File: config.mk
export PLATFORM = ihp-sg13g2
export DESIGN_NAME = shift_sequencer
export DESIGN_NICKNAME = d
export VERILOG_FILES = /design/src/rtl/shift_sequencer_pkg.sv /design/src/rtl/shift_sequencer_shift_right.sv /design/src/rtl/shift_sequencer.sv
export SDC_FILE = /design/constraint.sdc
export NUM_CORES = 1
export LEC_CHECK = 0
export ABC_AREA = 1
export BUFFER_PORTS_ARGS = -buffer_cell sg13g2_buf_2
export CORE_MARGIN = 20
export CORE_UTILIZATION = 40
export DETAILED_ROUTE_END_ITERATION = 12
export PLACE_DENSITY = 0.62
export SETUP_SLACK_MARGIN = 0.1
export SLEW_MARGIN = 25
export SYNTH_ARGS = -nofsm -noshare
export SYNTH_HDL_FRONTEND = slang
export SYNTH_SLANG_ARGS = --single-unit
export TNS_END_PERCENT = 5
File: constraint.sdc
create_clock -name clk -period 1.31 [get_ports clk]
set_input_delay 0 -clock clk [delete_from_list [all_inputs] [get_ports clk]]
set_output_delay 0 -clock clk [all_outputs]
set_load 0.01 [all_outputs]
File: src/rtl/shift_sequencer_pkg.sv
`default_nettype none
// ============================================================================
// Module   : shift_sequencer_pkg
// Purpose  : Shared constants for the multi-cycle right-shift unit.
//            - Operand and shift-amount widths.
//            - FSM state encodings.
//            - A helper that applies sign fill to the result of a logical
//              one-bit shift.
// Revision : 1.0 - initial release
// ============================================================================
package shift_sequencer_pkg;

    // The operand width is fixed at 8 to match the one-bit shift stage.
    localparam int WIDTH = 8;
    // The maximum shift is 2**AMT_W-1 positions.
    localparam int AMT_W = 3;

    // FSM state encodings. The value 2'd3 is unused and recovers to IDLE.
    localparam logic [1:0] ST_IDLE  = 2'd0;
    localparam logic [1:0] ST_SHIFT = 2'd1;
    localparam logic [1:0] ST_DONE  = 2'd2;

    // The counter value at which the current SHIFT cycle is the final one.
    localparam logic [AMT_W-1:0] C_CNT_LAST = AMT_W'(1);

    // The shift stage always brings in a zero at the MSB. When sign fill is
    // selected, that MSB is replaced by the MSB of the operand before the
    // shift.
    function automatic logic [WIDTH-1:0] fill_msb(
        input logic [WIDTH-1:0] shifted,
        input logic             sign,
        input logic             old_msb
    );
        return {(sign ? old_msb : shifted[WIDTH-1]), shifted[WIDTH-2:0]};
    endfunction

endpackage
`default_nettype wire

File: src/rtl/shift_sequencer_shift_right.sv
`default_nettype none
// ============================================================================
// Module   : shift_sequencer_shift_right
// Purpose  : A purely combinational single-bit logical right shift.
//            A zero enters at the MSB.
// Ports    : i_data  in   WIDTH  operand
//            o_data  out  WIDTH  operand >> 1
// Revision : 1.0 - initial release
// ============================================================================
module shift_sequencer_shift_right #(
    parameter int WIDTH = 8
) (
    input  logic [WIDTH-1:0] i_data,
    output logic [WIDTH-1:0] o_data
);

    assign o_data = {1'b0, i_data[WIDTH-1:1]};

endmodule
`default_nettype wire

File: src/rtl/shift_sequencer.sv
`default_nettype none
// ============================================================================
// Module   : shift_sequencer
// Purpose  : A multi-cycle right shifter for an 8-bit operand.
//            - Shifts by 0..7 positions, one position per clock.
//            - The fill is either logical (zero) or arithmetic (sign).
//            - The control unit drives it through a start/busy/done handshake.
// Ports    : clk       in   1      rising-edge clock
//            rst_n     in   1      asynchronous active-low reset
//            start     in   1      request, sampled only in IDLE
//            data_in   in   WIDTH  operand, captured on accepted start
//            amount    in   AMT_W  shift count, captured on accepted start
//            arith     in   1      1 = sign fill, 0 = zero fill
//            busy      out  1      high while shifting
//            done      out  1      one-cycle completion pulse
//            data_out  out  WIDTH  result, held until the next result
//            carry_out out  1      last bit shifted out (0 for amount 0)
// Revision : 1.0 - initial release
// ============================================================================
module shift_sequencer
    import shift_sequencer_pkg::*;
(
    input  logic             clk,
    input  logic             rst_n,
    input  logic             start,
    input  logic [WIDTH-1:0] data_in,
    input  logic [AMT_W-1:0] amount,
    input  logic             arith,
    output logic             busy,
    output logic             done,
    output logic [WIDTH-1:0] data_out,
    output logic             carry_out
);

    logic [1:0]       r_state;
    logic [1:0]       w_state_nxt;
    logic [WIDTH-1:0] r_work;
    logic [AMT_W-1:0] r_cnt;
    logic             r_sign;
    logic             r_busy;
    logic             r_done;
    logic [WIDTH-1:0] r_data_out;
    logic             r_carry;
    logic [WIDTH-1:0] w_sr_out;
    logic [WIDTH-1:0] w_shifted;
    logic             w_accept;
    logic             w_last_shift;

    // Single-bit logical shift stage. Sign fill is layered on its MSB below.
    shift_sequencer_shift_right #(
        .WIDTH (WIDTH)
    ) u_shift_right (
        .i_data (r_work),
        .o_data (w_sr_out)
    );

    assign w_shifted    = fill_msb(w_sr_out, r_sign, r_work[WIDTH-1]);
    assign w_accept     = (r_state == ST_IDLE) && start;
    assign w_last_shift = (r_state == ST_SHIFT) && (r_cnt == C_CNT_LAST);

    // ------------------------------------------------------------------
    // FSM: state register
    // ------------------------------------------------------------------
    always_ff @(posedge clk or negedge rst_n) begin
        if (!rst_n) begin
            r_state <= ST_IDLE;
        end else begin
            r_state <= w_state_nxt;
        end
    end

    // ------------------------------------------------------------------
    // FSM: next-state logic
    // ------------------------------------------------------------------
    always_comb begin
        w_state_nxt = r_state;
        case (r_state)
            ST_IDLE: begin
                if (start) begin
                    w_state_nxt = (amount != '0) ? ST_SHIFT : ST_DONE;
                end
            end
            ST_SHIFT: begin
                if (r_cnt == C_CNT_LAST) begin
                    w_state_nxt = ST_DONE;
                end
            end
            ST_DONE: begin
                w_state_nxt = ST_IDLE;
            end
            default: begin
                w_state_nxt = ST_IDLE;
            end
        endcase
    end

    // ------------------------------------------------------------------
    // Datapath and registered outputs
    // ------------------------------------------------------------------
    always_ff @(posedge clk or negedge rst_n) begin
        if (!rst_n) begin
            r_work     <= '0;
            r_cnt      <= '0;
            r_sign     <= 1'b0;
            r_busy     <= 1'b0;
            r_done     <= 1'b0;
            r_data_out <= '0;
            r_carry    <= 1'b0;
        end else begin
            // busy tracks the state that is about to be entered, so the
            // output is high for exactly the cycles spent in SHIFT.
            r_busy <= (w_state_nxt == ST_SHIFT);
            // done is delayed one cycle after DONE. It pulses for one cycle,
            // and the IDLE cycle that follows can already accept a new start.
            r_done <= (r_state == ST_DONE);

            if (w_accept) begin
                r_work <= data_in;
                r_cnt  <= amount;
                r_sign <= arith;
                if (amount == '0) begin
                    r_data_out <= data_in;
                    r_carry    <= 1'b0;
                end
            end else if (r_state == ST_SHIFT) begin
                r_work  <= w_shifted;
                r_carry <= r_work[0];
                r_cnt   <= r_cnt - C_CNT_LAST;
                // data_out is written only on entry to DONE, so it holds the
                // previous result throughout the shift.
                if (w_last_shift) begin
                    r_data_out <= w_shifted;
                end
            end
        end
    end

    assign busy      = r_busy;
    assign done      = r_done;
    assign data_out  = r_data_out;
    assign carry_out = r_carry;

endmodule
`default_nettype wire

==> reports/qor.yml <==
nWellTaps: 0
synthToLayoutAreaGrowth_pct: 17.2
row_count: 18
path_clk_slew_ns: 0.04
antennaDiodeCount: 0
die_y_um: 112
track_usage_pct: 4.57
ios: 26
leakagePower_nw: 162
synth_warnings: 1
avgSynthCellArea_um2: 15.0
num_vias: 946
cts_tree: "done"
synth_comb_area_leader: "simple AND/OR/NAND/NOR gates"
synth-seq-area-share_pct: 56.2
grt_max_degree: 9
wl_metal2_mm: 2.16
synthXorXnorAreaFrac_pct: 0.693
dr.pass1.iters: 4
endpoint_kind: "flip-flop"
hold_class: "input pin to asynchronous set/reset pin"
cap_violations: 0
synth_common_cells: "nand2_1, dfrbpq_1, o21ai_1"
crit_start: "busy"
critical_path_class: "flip-flop to flip-flop"
drive_gt1_share_pct: 19.7
grt-ovfl-total: 0
htreeDepth: 2
crit_required_ns: 1.39
cts_buffers: 5
synthMuxAreaShare_pct: 0.867
root_buffer: "buf_4"
fin_crit_sh_pct: 78.3
power_mw: 2.54
ys_seq_elements: 24
grt_pass1_vias: 1019
slew_headroom_pct: 90.8
clock_sinks: 24
drv_slew: 0
placedCellCount: 172
post-route-util_pct: 50.1
wl_per_cell_um: 21.2
metal3_length_mm: 1.59
rsz0062_at_grt: "no"
place_area_mm2: 0.00236
cts_resized: 0
hold_viol: 0
ant_nets: 0
drc: 0
numPortBuffers: 25
outcome: "completed"
clock_latency_ns: 0.19
skew_ns: 0.00419
power_per_cell_area_mw_per_mm2: 1040
ys_types: 15
gp_congestion: 0.487
nNetsFinal: 195
crit_fanout: 8
dominantRegCellSynth: "dfrbpq_1"
wl_mm: 3.77
rr_startpoint: "busy"
cts_buffer_depth: 2
metal4_wirelength_um: 21
synthCells: 140
syn_nets: 155
dieArea_mm2: 0.0126
synth.cell_area_mm2: 0.00209
synthTopCellsByArea: "dfrbpq_1, nand2_1, o21ai_1, nand3_1, inv_1"
tns_ns: 0
die_x_um: 112
start_kind: "flip-flop"
drt-vias-per-instance: 5.31
fin_area_mm2: 0.00245
grt_pass1_wl_mm: 6.26
setup_violations: 0
core_mm2: 0.00490
timing.final.crit_period_ns: 1.03
synth-compound-area-share_pct: 6.93
synth.top_cell.area_share_pct: 56.2
instances_no_fill: 178
fmax_mhz: 974
yosys.area_share.simple_pct: 29.3
antenna_found_initial: 0
synth_top_area_cell: "dfrbpq_1"
crit_arrival_ns: 1.10
drv_fanout: 0
tightest_slew_ns: 0.230
drt-initial-drc-count: 47
ir_drop_v: 0.00832
initial_core_util_pct: 42.7
hpwl_mm: 3.00
synth_most_common_cell: "nand2_1"
## power by group
group / switching, mW / total [mW] / internal [mW]
Clock: 0.154 / 0.295 / 0.141
Combinational: 0.437 / 0.734 / 0.297
Sequential: 0.108 / 1.51 / 1.41
Total: 0.700 / 2.54 / 1.84
## through the flow
stage / hold slack [ns] / worst slack, ns
finish: 0.0101 / 0.284
global route: 0.00192 / 0.182
CTS: 0.00959 / 0.280
detailed placement: 0.199 / 0.293
global placement: 0.195 / 0.319
floorplan: 0.0970 / 0.515
## final timing paths
| path | to | slack (ns) | cells past startpoint |
|---|---|---|---|
| setup / recovery | data_out[5] | 0.28 | 6 |
| hold / removal | data_out[5] | 0.01 | 1 |
| setup reg to reg | data_out[5] | 0.28 | 6 |
| hold reg to reg | carry_out | 0.29 | 2 |
| max in group asynchronous | carry_out | 1.01 | 2 |
| min in group clk | r_cnt[1] | 0.03 | 3 |
## layout make-up
class | count | area (µm²)
Fill cell | 300 | 2450
Multi-Input combinational cell | 96 | 791
Sequential cell | 24 | 1180
Inverter | 15 | 83.5
Clock buffer | 5 | 72.6
Timing Repair Buffer | 38 | 330
## critical path: stages, from the launching register on
cell      delay (ns)
dfrbpq_1        0.23
nor3_2          0.19
buf_1           0.19
buf_1           0.13
o21ai_1         0.08
nand2_1         0.05
nand2_1         0.04
## repair_timing
action | 4_1_cts | 5_1_grt
setup buffers | 0 | 0
hold buffers | 1 | 0
hold endpoints to repair | 1 | 0
## logic make-up (layout without fill, tap and decap cells)
kind of cell              count (synthesis)  after routing
buffers and inverters                    20             58
DFF                                      24             24
muxes                                     1              1
AOI/OAI and AO/OA                        16             16
and+or+nand+nor                          78             78
xor gates and xnor gates                  1              1
## sequential cells by signal (all words and copies together) (netlist names)
signal     flops
r_state        1
data_out       8
r_work         8
r_cnt          3
r_sign         1
carry_out      1
busy           1
done           1
## placed cells by master (no fill, tap or decap)
master / Yosys / routed
dfrbpq_1: 24 / 24
buf_2: 4 / 25
nor2_1: 6 / 6
inv_1: 14 / 14
nor3_2: 2 / 2
nand2b_1: 2 / 2
nand2_2: 2 / 2
buf_1: 1 / 12
o21ai_1: 15 / 15
nand3_1: 10 / 10
a21oi_1: 1 / 1
xor2_1: 1 / 1
inv_2: 1 / 1
dlygate4sd3_1: 0 / 1
buf_4: 0 / 5
nand2_1: 56 / 56
mux2_1: 1 / 1
## layer usage
layer | part of all wire [%] | vias up | GRT usage, %
Metal3 | 42 | 4 | 7.04
Metal1 | - | 535 | -
Metal2 | 57 | 407 | 11.9
Metal4 | 0.56 | 0 | 0
Metal5 | 0 | - | 0
Note: power is estimated with default switching activity, not from simulation.
